--- config.mk ---
export PLATFORM = asap7
export DESIGN_NAME = apb_slave_regfile_flat
export DESIGN_NICKNAME = d
export VERILOG_FILES = /design/src/rtl/apb_slave_regfile_if.sv /design/src/rtl/apb_slave_regfile.sv /design/src/flat_wrapper.sv
export SDC_FILE = /design/constraint.sdc
export NUM_CORES = 1
export LEC_CHECK = 0
export ABC_AREA = 1
export BUFFER_PORTS_ARGS = -buffer_cell BUFx2_ASAP7_75t_R
export CORE_ASPECT_RATIO = 1.2
export CORE_MARGIN = 2
export CORE_UTILIZATION = 45
export CORNER = WC
export DETAILED_ROUTE_END_ITERATION = 12
export HOLD_SLACK_MARGIN = 3.0
export PLACE_DENSITY = 0.68
export SLEW_MARGIN = 20
export SYNTH_ARGS = -nofsm -noshare
export SYNTH_HDL_FRONTEND = slang
export SYNTH_SLANG_ARGS = --single-unit
--- constraint.sdc ---
# times in ps, capacitances in fF
create_clock -name Pclk -period 440 [get_ports Pclk]
set_input_delay 88 -clock Pclk [delete_from_list [all_inputs] [get_ports Pclk]]
set_output_delay 88 -clock Pclk [all_outputs]
set_load 1 [all_outputs]
--- src/rtl/apb_slave_regfile_if.sv ---
// rtl/apb_slave_regfile_if.sv - APB bus bundle between a requester and the register-file completer
//
// Purpose: groups the shared APB select/enable/address/data lines and the
// completer response lines so they travel as one port.
// Signals:
//   Pselx   [2:0]  one-hot completer select (requester -> completer)
//   Penable        ACCESS phase indicator   (requester -> completer)
//   Pwrite         1 = write, 0 = read      (requester -> completer)
//   Paddr   [31:0] byte address             (requester -> completer)
//   Pwdata  [31:0] write data               (requester -> completer)
//   Prdata  [31:0] read data                (completer -> requester)
//   Pready         transfer completes       (completer -> requester)
//   Pslverr        error response           (completer -> requester)
interface apb_slave_regfile_if;
  logic [2:0]  Pselx;
  logic        Penable;
  logic        Pwrite;
  logic [31:0] Paddr;
  logic [31:0] Pwdata;
  logic [31:0] Prdata;
  logic        Pready;
  logic        Pslverr;

  modport master (
    output Pselx, Penable, Pwrite, Paddr, Pwdata,
    input  Prdata, Pready, Pslverr
  );

  modport slave (
    input  Pselx, Penable, Pwrite, Paddr, Pwdata,
    output Prdata, Pready, Pslverr
  );
endinterface

--- src/rtl/apb_slave_regfile.sv ---
// rtl/apb_slave_regfile.sv - APB completer with a word-addressed register file
//
// Purpose: answers APB transfers addressed to Pselx[SLV_IDX], holding DEPTH
// 32-bit registers starting at byte address BASE_ADDR. Misaligned or
// out-of-window addresses complete with Pslverr and never write.
// Optional feature: define APB_SLV_WAIT_EN to insert WAIT_CYCLES wait states
// per transfer; without it every transfer completes in 2 cycles.
// Ports:
//   Pclk    clock, rising edge
//   Preset  synchronous active-high reset
//   bus     apb_slave_regfile_if.slave (Pselx, Penable, Pwrite, Paddr,
//           Pwdata in; Prdata, Pready, Pslverr out, all registered)
module apb_slave_regfile #(
  parameter int unsigned SLV_IDX     = 0,
  parameter logic [31:0] BASE_ADDR   = 32'h0000_0000,
  parameter int unsigned DEPTH       = 16,
  parameter int unsigned WAIT_CYCLES = 2
) (
  input logic                Pclk,
  input logic                Preset,
  apb_slave_regfile_if.slave bus
);

  localparam int unsigned IDX_W    = $clog2(DEPTH);
  localparam logic [32:0] END_ADDR = {1'b0, BASE_ADDR} + 33'(4 * DEPTH);

  if (DEPTH < 2 || DEPTH > 256 || (DEPTH & (DEPTH - 1)) != 0) begin : g_bad_depth
    $error("apb_slave_regfile: DEPTH must be a power of two in 2..256");
  end
  if (SLV_IDX > 2) begin : g_bad_idx
    $error("apb_slave_regfile: SLV_IDX must be 0..2");
  end
  if (WAIT_CYCLES > 15) begin : g_bad_wait
    $error("apb_slave_regfile: WAIT_CYCLES must be 0..15");
  end

  typedef enum logic [1:0] {
    ST_IDLE,
    ST_WAIT,
    ST_RESP
  } state_t;

  state_t state, state_nxt;

  logic [31:0] mem [DEPTH];

  logic [IDX_W-1:0] idx_q;
  logic             wr_q;
  logic [31:0]      wdata_q;
  logic             err_q;
  logic [31:0]      prdata_q;
  logic             pready_q;
  logic             pslverr_q;

`ifdef APB_SLV_WAIT_EN
  logic [3:0] wait_cnt, wait_cnt_nxt;
`endif

  // Decode of the live bus request, used when latching in setup.
  logic             sel;
  logic [31:0]      offset;
  logic             bus_err;
  logic [IDX_W-1:0] bus_idx;

  assign sel     = bus.Pselx[SLV_IDX];
  assign offset  = bus.Paddr - BASE_ADDR;
  assign bus_err = (bus.Paddr < BASE_ADDR) ||
                   ({1'b0, bus.Paddr} >= END_ADDR) ||
                   (bus.Paddr[1:0] != 2'b00);
  assign bus_idx = offset[IDX_W+1:2];

  // Other select bits and the unused offset bits are deliberately ignored.
  logic unused_bits;
  assign unused_bits = ^{bus.Pselx, offset};

  logic setup;
  logic commit;

  always_comb begin
    state_nxt = state;
    setup     = 1'b0;
    commit    = 1'b0;
`ifdef APB_SLV_WAIT_EN
    wait_cnt_nxt = wait_cnt;
`endif
    case (state)
      ST_IDLE: begin
        // ACCESS without a preceding setup is not a transfer for us.
        if (sel && !bus.Penable) begin
          setup = 1'b1;
`ifdef APB_SLV_WAIT_EN
          if (WAIT_CYCLES > 0) begin
            state_nxt    = ST_WAIT;
            wait_cnt_nxt = 4'(WAIT_CYCLES);
          end else begin
            state_nxt = ST_RESP;
          end
`else
          state_nxt = ST_RESP;
`endif
        end
      end
      ST_WAIT: begin
`ifdef APB_SLV_WAIT_EN
        wait_cnt_nxt = wait_cnt - 4'd1;
        if (wait_cnt == 4'd1) begin
          state_nxt = ST_RESP;
        end
`else
        state_nxt = ST_RESP;
`endif
      end
      ST_RESP: begin
        state_nxt = ST_IDLE;
        // Requester dropping sel/Penable here aborts the write.
        commit    = sel && bus.Penable && wr_q && !err_q;
      end
      default: state_nxt = ST_IDLE;
    endcase
  end

  // Response values are computed one edge early so the outputs are registered.
  // Entering ST_RESP straight from IDLE uses the live decode, since the
  // latched copy is only written on that same edge.
  logic             rsp_err;
  logic             rsp_wr;
  logic [IDX_W-1:0] rsp_idx;
  logic             enter_resp;
  logic [31:0]      prdata_nxt;

  always_comb begin
    rsp_err    = (state == ST_IDLE) ? bus_err    : err_q;
    rsp_wr     = (state == ST_IDLE) ? bus.Pwrite : wr_q;
    rsp_idx    = (state == ST_IDLE) ? bus_idx    : idx_q;
    enter_resp = (state_nxt == ST_RESP);
    prdata_nxt = 32'h0;
    if (enter_resp && !rsp_wr && !rsp_err) begin
      prdata_nxt = mem[rsp_idx];
    end
  end

  always_ff @(posedge Pclk) begin
    if (Preset) begin
      state     <= ST_IDLE;
      idx_q     <= '0;
      wr_q      <= 1'b0;
      wdata_q   <= 32'h0;
      err_q     <= 1'b0;
      prdata_q  <= 32'h0;
      pready_q  <= 1'b0;
      pslverr_q <= 1'b0;
`ifdef APB_SLV_WAIT_EN
      wait_cnt  <= 4'd0;
`endif
      for (int i = 0; i < int'(DEPTH); i++) begin
        mem[i] <= 32'h0;
      end
    end else begin
      state     <= state_nxt;
      prdata_q  <= prdata_nxt;
      pready_q  <= enter_resp;
      pslverr_q <= enter_resp && rsp_err;
`ifdef APB_SLV_WAIT_EN
      wait_cnt  <= wait_cnt_nxt;
`endif
      if (setup) begin
        idx_q   <= bus_idx;
        wr_q    <= bus.Pwrite;
        wdata_q <= bus.Pwdata;
        err_q   <= bus_err;
      end
      if (commit) begin
        mem[idx_q] <= wdata_q;
      end
    end
  end

  assign bus.Prdata  = prdata_q;
  assign bus.Pready  = pready_q;
  assign bus.Pslverr = pslverr_q;

endmodule

--- src/flat_wrapper.sv ---
// flat-port wrapper written by rule: the top's interface ports become plain ports
module apb_slave_regfile_flat 
#(
  parameter int unsigned SLV_IDX     = 0,
  parameter logic [31:0] BASE_ADDR   = 32'h0000_0000,
  parameter int unsigned DEPTH       = 16,
  parameter int unsigned WAIT_CYCLES = 2
)
  (Pclk, Preset, bus_Pselx, bus_Penable, bus_Pwrite, bus_Paddr, bus_Pwdata, bus_Prdata, bus_Pready, bus_Pslverr);
  apb_slave_regfile_if bus_i ();
  input logic Pclk;
  input logic Preset;
  input wire logic [$bits(bus_i.Pselx)-1:0] bus_Pselx;
  input wire logic [$bits(bus_i.Penable)-1:0] bus_Penable;
  input wire logic [$bits(bus_i.Pwrite)-1:0] bus_Pwrite;
  input wire logic [$bits(bus_i.Paddr)-1:0] bus_Paddr;
  input wire logic [$bits(bus_i.Pwdata)-1:0] bus_Pwdata;
  output wire logic [$bits(bus_i.Prdata)-1:0] bus_Prdata;
  output wire logic [$bits(bus_i.Pready)-1:0] bus_Pready;
  output wire logic [$bits(bus_i.Pslverr)-1:0] bus_Pslverr;
  assign bus_i.Pselx = bus_Pselx;
  assign bus_i.Penable = bus_Penable;
  assign bus_i.Pwrite = bus_Pwrite;
  assign bus_i.Paddr = bus_Paddr;
  assign bus_i.Pwdata = bus_Pwdata;
  assign bus_Prdata = bus_i.Prdata;
  assign bus_Pready = bus_i.Pready;
  assign bus_Pslverr = bus_i.Pslverr;
  apb_slave_regfile #(.SLV_IDX(SLV_IDX), .BASE_ADDR(BASE_ADDR), .DEPTH(DEPTH), .WAIT_CYCLES(WAIT_CYCLES)) u_core (.Pclk(Pclk), .Preset(Preset), .bus(bus_i));
endmodule
# Yosys cells after proc, flatten, opt, wreduce, memory -nomap -nowiden
# Memories as Yosys holds them, arrays and structs flattened. A register that Yosys moved wholly into a read port is not among the register bits.
# Cells that the tools add are included.
# word_totals
ff_bits	42
out_inout_bits	34
mem_count	1
ramBits	512
wordCells	45
# memory_table
name	depth	width	rd	rd_clocked_by_memory_dff	write_ports	line_no	source
u_core.mem	16	32	1	1	16	apb_slave_regfile.sv:45	logic [31:0] mem [DEPTH];
# classes
n_lt_le_gt_ge	1
n_bitwise	1
eq_ne	3
n_mux	16
reduce_logical	16
# op_table
op	count
>= comparator 32 x 7 -> 1 bit, second input constant	1
two-way mux 32 bit	1
OR reduction 32 bit	1
two-way mux 1 bit	11
two-way mux 4 bit	2
logical AND 1 bit	7
equality test 2 bit, second input constant	2
logical NOT 1 bit	4
case mux 2 bit (2 select lines)	1
equality test 2 x 1 -> 1 bit, second input constant	1
logical NOT 2 bit	1
two-way mux 2 bit	1
nonzero test 2 bit	1
OR reduction 2 bit	1
logical OR 1 bit	1
NOT 1 bit	1

# Longest topological paths before layout
# Gate-level depths: netlist of run 1.
# depth
depth_word	9
depth_mapped	10
mapped_depth_nobuf	7

# Worst setup path before layout of run 1
# No wires, ideal clock.
# synth_path
kind	register to register
from	reg, netlist name u_core.bus.Pready
to	reg u_core.prdata_q[13] (netlist: u_core.bus.Prdata[13]), read port of u_core.mem
setup_ps	29.9
stages_incl_launch_ff	11
path_slack_ps	33.1
path_buffers	3
arrival_time_ps	377.0
synth_period_minus_slack_ps	406.9
cell_sequence	DFFHQNx1 BUFx12f NAND2x2 OAI21x1 INVx2 BUFx12f BUFx10 OAI21x1 NAND3x1 AOI21x1 NOR3x1
# synth_lines
element	line_no	source
end, declared	apb_slave_regfile.sv:51	logic [31:0] prdata_q;

==> key figures, run 1 <==
Synthesis
  • Cell variety after synth: 24
  • Cells after Synth: 3174
  • Main area contributors after synthesis: DFFHQNx1, NAND3x1, OAI21x1, AOI21x1, BUFx6f
  • Mapped Nets: 3245
  • Netlist Area Pre-Place: 493 um^2
  • Mapped Avg Cell Area: 0.155 um^2
  • Main flop type after synthesis: DFFHQNx1
  • Seq/Total Area, Yosys: 34.5%
  • Synth Register Bits: 584
  • Yosys top cell area share: 34.5%
  • Share of flip-flops with an asynchronous set or reset: 0%
  • Yosys top cell by area: DFFHQNx1
  • Ys Warns: 1

Clock network
  • CTS tree: built
  • CTS buffer count: 35
  • Max clock buf depth: 3
  • Worst skew pair latency: 136 ps
  • Clock root buffer: BUFx8
  • TritonCTS Sinks: 584
  • Worst-path clk slew: 23 ps
  • H-tree levels: 2

Die
  • Total die area: 1380 um^2
  • I/O pin total: 105
  • FP Rows: 133
  • Die Wd: 34.2 um
  • Core ar.: 1080 um^2
  • Initial core utilization: 45.6%
  • Die Span Y: 40.3 um

GRT
  • First-pass GRT wire length: 17800 um
  • GR Util All Layers: 10.2%
  • Total congestion overflow: 0
  • Largest net degree at the start of global routing: 49
  • Number of global-route vias before repair: 29400

Worst setup path
  • Slowest CP cell: DFFHQNx1
  • CP most frequent cell: BUFx6f
  • Req. time, crit path: 543 ps
  • Crit Path Class: reg -> reg
  • Crit-path cells: BUFx6f > NOR2x1 > AND3x4 > AND3x4 > BUFx6f > AO21x2 > BUFx6f > OAI21x1
  • Worst Path Arrival: 558 ps
  • Largest incremental delay on the critical path: 85 ps
  • Critical path endpoint category: register
  • Top delay family on crit path: buffers and inverters
  • Critical Path Start Type: register
  • Max FO, Critical Path: 8
  • Worst path buffer plus inverter count: 3

STA
  • Setup Viol. Count Final: 196
  • RSZ-0062 raised after global routing: true
  • Final worst slack: -14.1 ps
  • Minimum clock period: 454 ps
  • Slew at the pin closest to its max-slew limit: 211 ps
  • Final period utilization: 103%
  • Worst clock skew: 13.2 ps
  • Max transition margin: 34.0%
  • Slew Viols, Final: 0
  • Final Hold Violating Endpoints: 0
  • FMAX: 2200 MHz

Min path
  • Min-delay worst type: in -> reg

Cells and area
  • Reg area: 170 um^2
  • Non-Filler Instances: 3740
  • Synthesis-to-finish area growth: 9.57%
  • Commonest non-fill, non-tap cell in the layout: OAI21x1
  • ANT cells: 0
  • Area of the multi-input gates: 275 um^2
  • Fill count: 4927
  • Post-route cell area: 540 um^2
  • Most frequent cells in the layout: OAI21x1, AOI21x1, DFFHQNx1
  • Share of layout cells above drive strength 1: 19.2%
  • Total Nets Final: 3454

Power
  • P_leak: 6.87 uW
  • Max VDD drop: 0.00282 V
  • Clock Power Share: 38.6%
  • Switch Pwr: 687 uW
  • Seq pwr share: 48.0%
  • Combinational fraction of design power: 13.3%
  • Cell-internal power: 1900 uW
  • Pwr per Cell Area: 4810 nW/um^2
  • Switch share: 26.4%

Place
  • Final GP Congestion: 0.578
  • Dpl cells: 3570
  • Port Buffers: 102
  • Cell Area, Placed: 505 um^2
  • Hpwl dp: 8140 um

Routing
  • Mean routed wirelength per cell: 3.20 um
  • Antenna viol nets, final: 0
  • Initial drt markers: 450
  • DRC: 0
  • Drt via density: 8.64
  • Vias post-DR: 32300
  • Initial DRT Pass Iterations: 4
  • Overall routed net length: 12000 um

Outcome
  • Failing checks: negative setup slack
  • Outcome: complete, but fails checks

Run
  • Max-cap viol count: 0
## power by group through the flow
| stage | clock network, uW | registers, uW | logic [uW] |
|---|---|---|---|
| global route | 1040 | 1250 | 355 |
| CTS | 1010 | 1250 | 328 |
| finish | 1000 | 1250 | 346 |
| floorplan | 0 | 1290 | 244 |
| detailed placement | 0 | 1290 | 304 |
| global placement | 0 | 1290 | 302 |
## state kept, by name, indices dropped and copies added, names as in the netlist
| register | flops |
|---|---|
| u_core.wr_q | 1 |
| u_core.wdata_q | 32 |
| u_core.bus.Pready | 1 |
| u_core.bus.Prdata | 32 |
| u_core.idx_q | 4 |
| u_core.mem | 512 |
| u_core.err_q | 1 |
| u_core.bus.Pslverr | 1 |
## path summary, 6_finish.rpt
kind / slack [ps] / start / to / depth (start not counted)
setup / recovery: -14 / u_core.bus.Pready$_SDFF_PP0_ / u_core.mem[15][24]$_SDFFCE_PN0P_ / 8
hold / removal: 15 / bus_Paddr[4] / u_core.idx_q[2]$_SDFFE_PP0P_ / 3
setup reg to reg: -14 / u_core.bus.Pready$_SDFF_PP0_ / u_core.mem[15][24]$_SDFFCE_PN0P_ / 8
hold reg to reg: 79 / u_core.mem[3][10]$_SDFFCE_PN0P_ / u_core.mem[3][10]$_SDFFCE_PN0P_ / 1
## metal layers
metal  track usage, %  vias to the layer above  wire, um
M1                  -                    11600         -
M2               23.4                    18800      4360
M3               22.0                     1764      6210
M4               2.58                      135      1240
M5               1.12                        0       158
M6                  0                        0         0
M7                  0                        -         0
## cells in the mapped netlist, drive strengths merged (7+ instances only)
cell	instances
OAI21	771
AOI21	608
DFFHQN	584
NAND3	576
BUF	386
INV	80
NOR3	65
AO22	37
NOR2	22
AO21	17
NAND2	15
AND3	7
## logic make-up (layout without fill, tap and decap cells)
family	Yosys count	in the layout	synth area share, %
flops	584	584	34.5
simple gates	689	689	21.8
compound gates	1435	1435	33.9
buf+inv	466	699	9.79
## layout make-up
cell class / instances / share of cell area (%)
Timing Repair inverter: 3 / 0.0647
Multi-Input combinational cell: 2124 / 50.9
Sequential cell: 584 / 31.5
Clock inverter: 7 / 0.156
Timing Repair Buffer: 555 / 12.2
Inverter: 80 / 0.691
Tap cell: 333 / 1.80
Clock buffer: 54 / 2.69
## worst reg2reg max path, delay by kind of cell (launching register included)
family	cells	stage delay [ps]
compound gates	2	90
buf+inv	3	125
flops	1	85
simple gates	3	123
## through the flow
step           setup TNS, ps  util, %  hold slack, ps  worst slack [ps]  total power (uW)
2_1_floorplan              0        -            77.2              33.1              1530
3_3_place_gp           -3718     46.7            78.6             -23.6              1590
3_5_place_dp           -6709     46.7            79.4             -31.6              1590
4_1_cts                -93.6     49.2            3.14             -10.2              2580
5_1_grt                -3888     49.9            5.80             -24.6              2650
6_report               -1171     49.9            15.0             -14.1              2600
## timing repair
| item | 4_1_cts | 5_1_grt |
|---|---|---|
| gates cloned | 6 | 7 |
| endpoints found under the hold margin | 37 | 1 |
| gates resized for setup | 115 | 111 |
| hold buffers | 69 | 1 |
| pin swaps | 18 | 29 |
| endpoints found under the setup margin | 532 | 412 |
| setup buffers | 12 | 15 |
Power figures use the tool's default switching activity.
==> inputs of run 2 (changes only) <==
--- a/config.mk
+++ b/config.mk
@@ -5,7 +5,6 @@
 export SDC_FILE = /design/constraint.sdc
 export NUM_CORES = 1
 export LEC_CHECK = 0
-export ABC_AREA = 1
 export BUFFER_PORTS_ARGS = -buffer_cell BUFx2_ASAP7_75t_R
 export CORE_ASPECT_RATIO = 1.2
 export CORE_MARGIN = 2
==> key figures, run 2 <==
Place
  • Cell Area, Placed: 415 um^2 (-18%)
  • Port Buffers: 102 (unchanged)
  • Final GP Congestion: 0.599 (+3.8%)
  • Hpwl dp: 7140 um (-12%)

STA
  • Minimum clock period: 488 ps (+33.8 ps)
  • Final Hold Violating Endpoints: 0 (unchanged)
  • Slew Viols, Final: 0 (unchanged)
  • Final hold slack: 15.0 ps (-0.00970 ps)
  • Setup Viol. Count Final: 544 (+180%)
  • RSZ-0062 raised after global routing: true
  • FMAX: 2050 MHz (-6.9%)
  • Worst clock skew: 18.4 ps (+5.22 ps)
  • Final worst slack: -47.9 ps (-33.8 ps)
  • Slew at the pin closest to its max-slew limit: 262 ps (+50.6 ps)
  • Final period utilization: 111% (+7.7 points)
  • Max transition margin: 18.2% (-16 points)

Power
  • Combinational fraction of design power: 13.2% (about the same)
  • P_leak: 6.51 uW (-5.2%)
  • Pwr per Cell Area: 5430 nW/um^2 (+13%)
  • Switch Pwr: 588 uW (-14%)
  • Cell-internal power: 1820 uW (-4.5%)
  • Max VDD drop: 0.00312 V (+10%)
  • Design Power: 2410 uW (-7.1%)
  • Seq pwr share: 51.6% (+3.6 points)
  • Clock Power Share: 35.1% (-3.5 points)
  • Switch share: 24.4% (-2.1 points)

Worst setup path
  • Critical path endpoint category: register
  • Worst Path Arrival: 609 ps (+51 ps)
  • Critical Path Start Type: register
  • Crit-path cells: BUFx3 > INVx5 > AND4x2 > AND4x2 > BUFx6f > BUFx12f > NAND2x2 > BUFx6f > OAI21x1
  • Worst r2r path cells: 9 (+1)
  • Slowest CP cell: DFFHQNx1
  • Worst path buffer plus inverter count: 5 (+2)
  • Crit Path Class: reg -> reg
  • Max FO, Critical Path: 11 (+3)
  • Req. time, crit path: 561 ps (+17 ps)
  • Top delay family on crit path: buffers and inverters
  • CP Depth: 9 (+1)
  • Reg2reg start: u_core.bus.Pready$_SDFF_PP0_
  • Reg2reg setup slack: -48 ps (-34 ps)
  • Largest incremental delay on the critical path: 83 ps (-2 ps)
  • Reg2reg end: u_core.mem[12][11]$_SDFFCE_PN0P_

Min path
  • Worst Hold End: u_core.idx_q[0]$_SDFFE_PP0P_
  • Worst hold stages: 3 (unchanged)
  • Min-delay worst type: in -> reg
  • Hold Crit Start: bus_Paddr[2]

Routing
  • Drt via density: 9.22 (+6.7%)
  • M4 wire len: 1610 um (+30%)
  • Vias post-DR: 31100 (-3.9%)
  • Top layer in use: M5
  • DRC: 0 (unchanged)
  • Initial DRT Pass Iterations: 5 (+1)
  • WL M2: 3860 um (-12%)
  • Wire length on M3: 5680 um (-8.4%)
  • Initial drt markers: 994 (+120%)
  • Overall routed net length: 11400 um (-4.7%)
  • Mean routed wirelength per cell: 3.38 um (+5.7%)
  • Antenna viol nets, final: 0 (unchanged)

Synthesis
  • Cell variety after synth: 26 (+8.3%)
  • Yosys top cell by area: DFFHQNx1
  • Mapped Nets: 2994 (-7.7%)
  • Main flop type after synthesis: DFFHQNx1
  • Ys Warns: 1 (unchanged)
  • Most frequent cell after synthesis: DFFHQNx1
  • Compound-Gate Fraction of Synth Area: 30.0% (-4.0 points)
  • Main area contributors after synthesis: DFFHQNx1, OAI21x1, OR3x1, OA21x2, AND3x1
  • Most common library cells after synthesis: DFFHQNx1, OR3x1, OAI21x1, BUFx2, AND3x1
  • Yosys top cell area share: 42.7% (+8.2 points)
  • Seq/Total Area, Yosys: 42.7% (+8.2 points)
  • Adder-Cell Fraction of Synth Area: 0% (unchanged)
  • Share of flip-flops with an asynchronous set or reset: 0% (unchanged)
  • Mapped Avg Cell Area: 0.136 um^2 (-12%)
  • Cells after Synth: 2923 (-7.9%)
  • Largest family of logic cells by synthesized area: compound AO/OA/AOI/OAI gates
  • Area share of and/or/nand/nor cells after synthesis: 18.5% (-3.2 points)
  • Synth Register Bits: 584 (unchanged)
  • Netlist Area Pre-Place: 399 um^2 (-19%)
  • Xor/xnor share of the synthesized area: 0% (unchanged)

Clock network
  • Clock root buffer: BUFx8
  • CTS tree: built
  • Worst-path clk slew: 26 ps (+3 ps)
  • Max clock buf depth: 3 (unchanged)
  • H-tree levels: 1 (-1)
  • CTS buffer count: 30 (-14%)
  • Worst skew pair latency: 153 ps (+17 ps)
  • TritonCTS Sinks: 584 (unchanged)

Outcome
  • Failing checks: negative setup slack
  • Outcome: complete, but fails checks

GRT
  • Number of global-route vias before repair: 26900 (-8.5%)
  • Largest net degree at the start of global routing: 117 (+140%)
  • First-pass GRT wire length: 16200 um (-9.1%)
  • GR Util All Layers: 11.2% (+1.0 points)
  • Total congestion overflow: 0 (unchanged)

Die
  • Core ar.: 878 um^2 (-19%)
  • FP Rows: 120 (-9.8%)
  • Total die area: 1140 um^2 (-17%)
  • Initial core utilization: 45.4% (-0.19 points)
  • Die Span Y: 36.6 um (-9.1%)
  • Die Wd: 31.2 um (-8.9%)
  • I/O pin total: 105 (unchanged)

Cells and area
  • Post-route cell area: 445 um^2 (-18%)
  • Share of layout cells above drive strength 1: 31.4% (+12 points)
  • ANT cells: 0 (unchanged)
  • Total Nets Final: 3120 (-9.7%)
  • Commonest non-fill, non-tap cell in the layout: DFFHQNx1
  • Largest register FFs: 512 (unchanged)
  • Synthesis-to-finish area growth: 11.6%
  • Most frequent cells in the layout: DFFHQNx1, OR3x1, OAI21x1
  • Biggest register: u_core.mem

Run
  • Max-cap viol count: 0 (unchanged)
==> run 2: cell types whose count changed in the layout (fill, tap and decap cells not counted), moves of 64 or more <==
cell	before	now
AND3x1	2	257
AO21x1	1	65
AOI21x1	608	33
NAND3x1	576	0
NOR3x1	65	0
OA21x2	2	256
OA33x2	0	128
OAI21x1	771	512
OR3x1	0	515
==> run 2: worst register-to-register path, stage delays in order (launching register included) <==
cell      delay, ps
DFFHQNx1         83
BUFx3            39
INVx5            18
AND4x2           68
AND4x2           67
BUFx6f           31
BUFx12f          25
NAND2x2          32
BUFx6f           56
OAI21x1          36
==> run 2: cell type report <==
class	count	area, um^2
clock buffers	46	11.3
repair buffers	479	54.8
inverters	78	3.48
fillers	4090	434
clock inverters	7	0.627
flip-flops and latches	584	170
multi-input cells	1876	195
well taps	301	8.78
==> run 2: power groups by stage <==
| stage | Combinational, uW | Sequential, uW | Clock [uW] |
|---|---|---|---|
| after floorplan | 252 | 1290 | 0 |
| after global placement | 294 | 1290 | 0 |
| after detailed placement | 296 | 1290 | 0 |
| after CTS | 310 | 1250 | 847 |
| after global routing | 328 | 1250 | 882 |
| final | 320 | 1250 | 848 |
==> run 2: worst max-delay path by stage <==
stage / from / to / slack [ps]
2_1_floorplan: u_core.bus.Pready$_SDFF_PP0_ / u_core.bus.Prdata[23]$_SDFF_PP0_ / -13
3_3_place_gp: bus_Paddr[11] / u_core.bus.Prdata[28]$_SDFF_PP0_ / -58
3_5_place_dp: bus_Paddr[11] / u_core.bus.Prdata[26]$_SDFF_PP0_ / -59
4_1_cts: u_core.bus.Pready$_SDFF_PP0_ / u_core.bus.Prdata[31]$_SDFF_PP0_ / -34
5_1_grt: u_core.bus.Pready$_SDFF_PP0_ / u_core.mem[12][20]$_SDFFCE_PN0P_ / -52
6_report: u_core.bus.Pready$_SDFF_PP0_ / u_core.mem[12][11]$_SDFFCE_PN0P_ / -48
==> run 2: through the flow <==
| step | TNS (ps) | setup slack [ps] | std cells | utilization [%] |
|---|---|---|---|---|
| final | -11566 | -47.9 | 3371 | 50.6 |
| after global routing | -16559 | -52.2 | 3371 | 50.6 |
| after CTS | -6331 | -33.6 | 3355 | 50.0 |
| after detailed placement | -16360 | -59.5 | 3208 | 47.2 |
| after global placement | -14642 | -57.5 | 3208 | 47.2 |
| after floorplan | -1617 | -12.8 | 2923 | - |
==> run 2: kinds of logic after synthesis <==
| family | after synthesis |
|---|---|
| buffers and inverters | 464 |
| AOI/OAI and AO/OA | 1035 |
| DFF | 584 |
| and+or+nand+nor | 840 |
==> run 2: routing by layer <==
metal	up-vias	track usage, %
M7	-	0
M6	0	0
M5	0	1.56
M4	199	3.03
M3	2666	23.5
M2	17400	26.1
M1	10900	-
==> run 2: timing repair <==
action	CTS	global route
hold endpoints to repair	36	0
endpoints found under the setup margin	414	545
gates resized for setup	107	60
hold buffers	72	0
gates cloned	14	10
pin swaps	178	72
setup buffers	8	1
==> inputs of run 3 (changes only) <==
==> constraint.sdc (replaced) <==
# times in ps, capacitances in fF
create_clock -name Pclk -period 520 [get_ports Pclk]
set_input_delay 104 -clock Pclk [delete_from_list [all_inputs] [get_ports Pclk]]
set_output_delay 104 -clock Pclk [all_outputs]
set_load 1 [all_outputs]
==> key figures, run 3 (synthesis results as in run 2) <==
Cells and area
  • Fill count: 4116 (+0.64%)
  • Commonest non-fill, non-tap cell in the layout: DFFHQNx1
  • Synthesis-to-finish area growth: 6.06%
  • Share of layout cells above drive strength 1: 27.8% (-3.6 points)
  • Final Util: 48.1% (-2.5 points)
  • Most frequent cells in the layout: DFFHQNx1, OR3x1, OAI21x1
  • Biggest register: u_core.mem
  • Largest register FFs: 512 (unchanged)
  • Total Nets Final: 2989 (-4.2%)
  • ANT cells: 0 (unchanged)
  • Post-route cell area: 423 um^2 (-4.9%)

Routing
  • Vias post-DR: 30200 (-2.7%)
  • Initial DRT Pass Iterations: 5 (unchanged)
  • M4 wire len: 1260 um (-22%)
  • Antenna viol nets, final: 0 (unchanged)
  • DRC: 0 (unchanged)
  • Overall routed net length: 10800 um (-4.9%)
  • Mean routed wirelength per cell: 3.34 um (-1.2%)
  • WL M2: 3690 um (-4.4%)
  • Drt via density: 9.32 (+1.1%)
  • Initial drt markers: 900 (-9.5%)
  • Wire length on M3: 5490 um (-3.5%)

Die
  • Initial core utilization: 45.4% (unchanged)
  • I/O pin total: 105 (unchanged)
  • FP Rows: 120 (unchanged)
  • Die Wd: 31.2 um (unchanged)
  • Core ar.: 878 um^2 (unchanged)
  • Die Span Y: 36.6 um (unchanged)
  • Total die area: 1140 um^2 (unchanged)

GRT
  • GR Util All Layers: 10.8% (-0.37 points)
  • First-pass GRT wire length: 15800 um (-2.6%)
  • Largest net degree at the start of global routing: 102 (-13%)
  • Number of global-route vias before repair: 26700 (-0.58%)
  • Total congestion overflow: 0 (unchanged)

STA
  • Setup Viol. Count Final: 3 (-99%)
  • Worst clock skew: 18.8 ps (+0.404 ps)
  • Max transition margin: 23.5% (+5.4 points)
  • Final worst slack: -2.88 ps (+45.0 ps)
  • FMAX: 1910 MHz (-6.7%)
  • Slew at the pin closest to its max-slew limit: 245 ps (-17.1 ps)
  • Setup TNS Final: -5.40 ps (+11561 ps)
  • Final hold slack: 8.58 ps (-6.39 ps)
  • Final Hold Violating Endpoints: 0 (unchanged)
  • Slew Viols, Final: 0 (unchanged)
  • Final period utilization: 101% (-10 points)
  • Minimum clock period: 523 ps (+35.0 ps)

Clock network
  • H-tree levels: 1 (unchanged)
  • Worst skew pair latency: 154 ps (about the same)
  • Clock root buffer: BUFx8
  • CTS tree: built
  • Max clock buf depth: 3 (unchanged)
  • CTS buffer count: 31 (+3.3%)
  • Worst-path clk slew: 30 ps (+4 ps)
  • TritonCTS Sinks: 584 (unchanged)

Worst setup path
  • Crit-path cells: INVx5 > AND2x2 > BUFx10 > OA21x2 > OA33x2 > AO21x1 > AOI21x1
  • Reg2reg start: u_core.bus.Pready$_SDFF_PP0_
  • Worst path buffer plus inverter count: 2 (-3)
  • Max FO, Critical Path: 71 (+60)
  • Reg2reg setup slack: -3 ps (+45 ps)
  • Critical Path Start Type: register
  • Critical path endpoint category: register
  • Crit path from: u_core.bus.Pready$_SDFF_PP0_
  • Slowest CP cell: DFFHQNx1
  • Largest incremental delay on the critical path: 107 ps (+24 ps)
  • Top delay family on crit path: compound AO/OA/AOI/OAI gates
  • Req. time, crit path: 638 ps (+78 ps)
  • Crit Path Class: reg -> reg
  • Worst Path Arrival: 641 ps (+33 ps)

Outcome
  • Failing checks: negative setup slack
  • Outcome: complete, but fails checks

Power
  • Max VDD drop: 0.00285 V (-8.6%)
  • Seq pwr share: 49.7% (-1.9 points)
  • Switch share: 23.8% (-0.58 points)
  • Switch Pwr: 504 uW (-14%)
  • Combinational fraction of design power: 11.9% (-1.3 points)
  • Cell-internal power: 1610 uW (-11%)
  • P_leak: 5.69 uW (-13%)
  • Clock Power Share: 38.3% (+3.2 points)
  • Design Power: 2120 uW (-12%)
  • Pwr per Cell Area: 5020 nW/um^2 (-7.6%)

Min path
  • Min-delay worst type: in -> reg
  • Hold Crit Start: bus_Pwdata[24]

Run
  • Max-cap viol count: 0 (unchanged)

Place
  • Cell Area, Placed: 403 um^2 (-2.7%)
  • Final GP Congestion: 0.602 (+0.50%)
  • Port Buffers: 102 (unchanged)
  • Hpwl dp: 6690 um (-6.2%)
[run 3: through the flow]
step | setup slack (ps) | cells
6_report | -2.88 | 3243
5_1_grt | -8.00 | 3243
4_1_cts | 3.17 | 3234
3_5_place_dp | -1.82 | 3122
3_3_place_gp | 0.613 | 3122
2_1_floorplan | 47.2 | 2923
[run 3: worst reg2reg max path, stage delays in order (launching register included)]
cell and delay [ps]:
DFFHQNx1 107, INVx5 38, AND2x2 66, BUFx10 69, OA21x2 86, OA33x2 61
AO21x1 40, AOI21x1 20
[run 3: cell type report]
cell class	instances	area [um^2]	area share [%]
Clock buffer	49	13.6	3.22
Inverter	78	3.47	0.821
Clock inverter	8	0.933	0.221
Multi-Input combinational cell	1875	193	45.7
Tap cell	301	8.78	2.08
Sequential cell	584	170	40.3
Timing Repair Buffer	348	32.4	7.65
[run 3: repair_timing]
action / 4_1_cts / 5_1_grt
gates resized for setup: 0 / 12
setup buffers: 0 / 2
endpoints found under the setup margin: 0 / 26
hold buffers: 55 / 7
hold endpoints to repair: 37 / 7
[run 3: metal layers]
| metal | vias to the layer above | part of all wire [%] | GRT usage, % |
|---|---|---|---|
| M1 | 10600 | - | - |
| M5 | 3 | 3.7 | 2.75 |
| M2 | 16800 | 34 | 24.6 |
| M3 | 2544 | 51 | 23.0 |
| M7 | - | 0.018 | 0.0289 |
| M6 | 2 | 0.055 | 0.0586 |
| M4 | 290 | 12 | 1.99 |
[run 3: worst paths after layout]
kind	end	cells after the start
worst max-delay path	u_core.bus.Prdata[31]$_SDFF_PP0_	7
worst min-delay path	u_core.wdata_q[24]$_SDFFE_PP0P_	3
worst max register to register	u_core.bus.Prdata[31]$_SDFF_PP0_	7
worst min register to register	u_core.mem[5][7]$_SDFFCE_PN0P_	2
[run 3: power by group through the flow]
stage | logic (uW) | registers, uW | clock network [uW]
floorplan | 213 | 1090 | 0
global placement | 240 | 1090 | 0
detailed placement | 242 | 1090 | 0
CTS | 248 | 1060 | 814
global route | 260 | 1050 | 843
finish | 253 | 1050 | 813
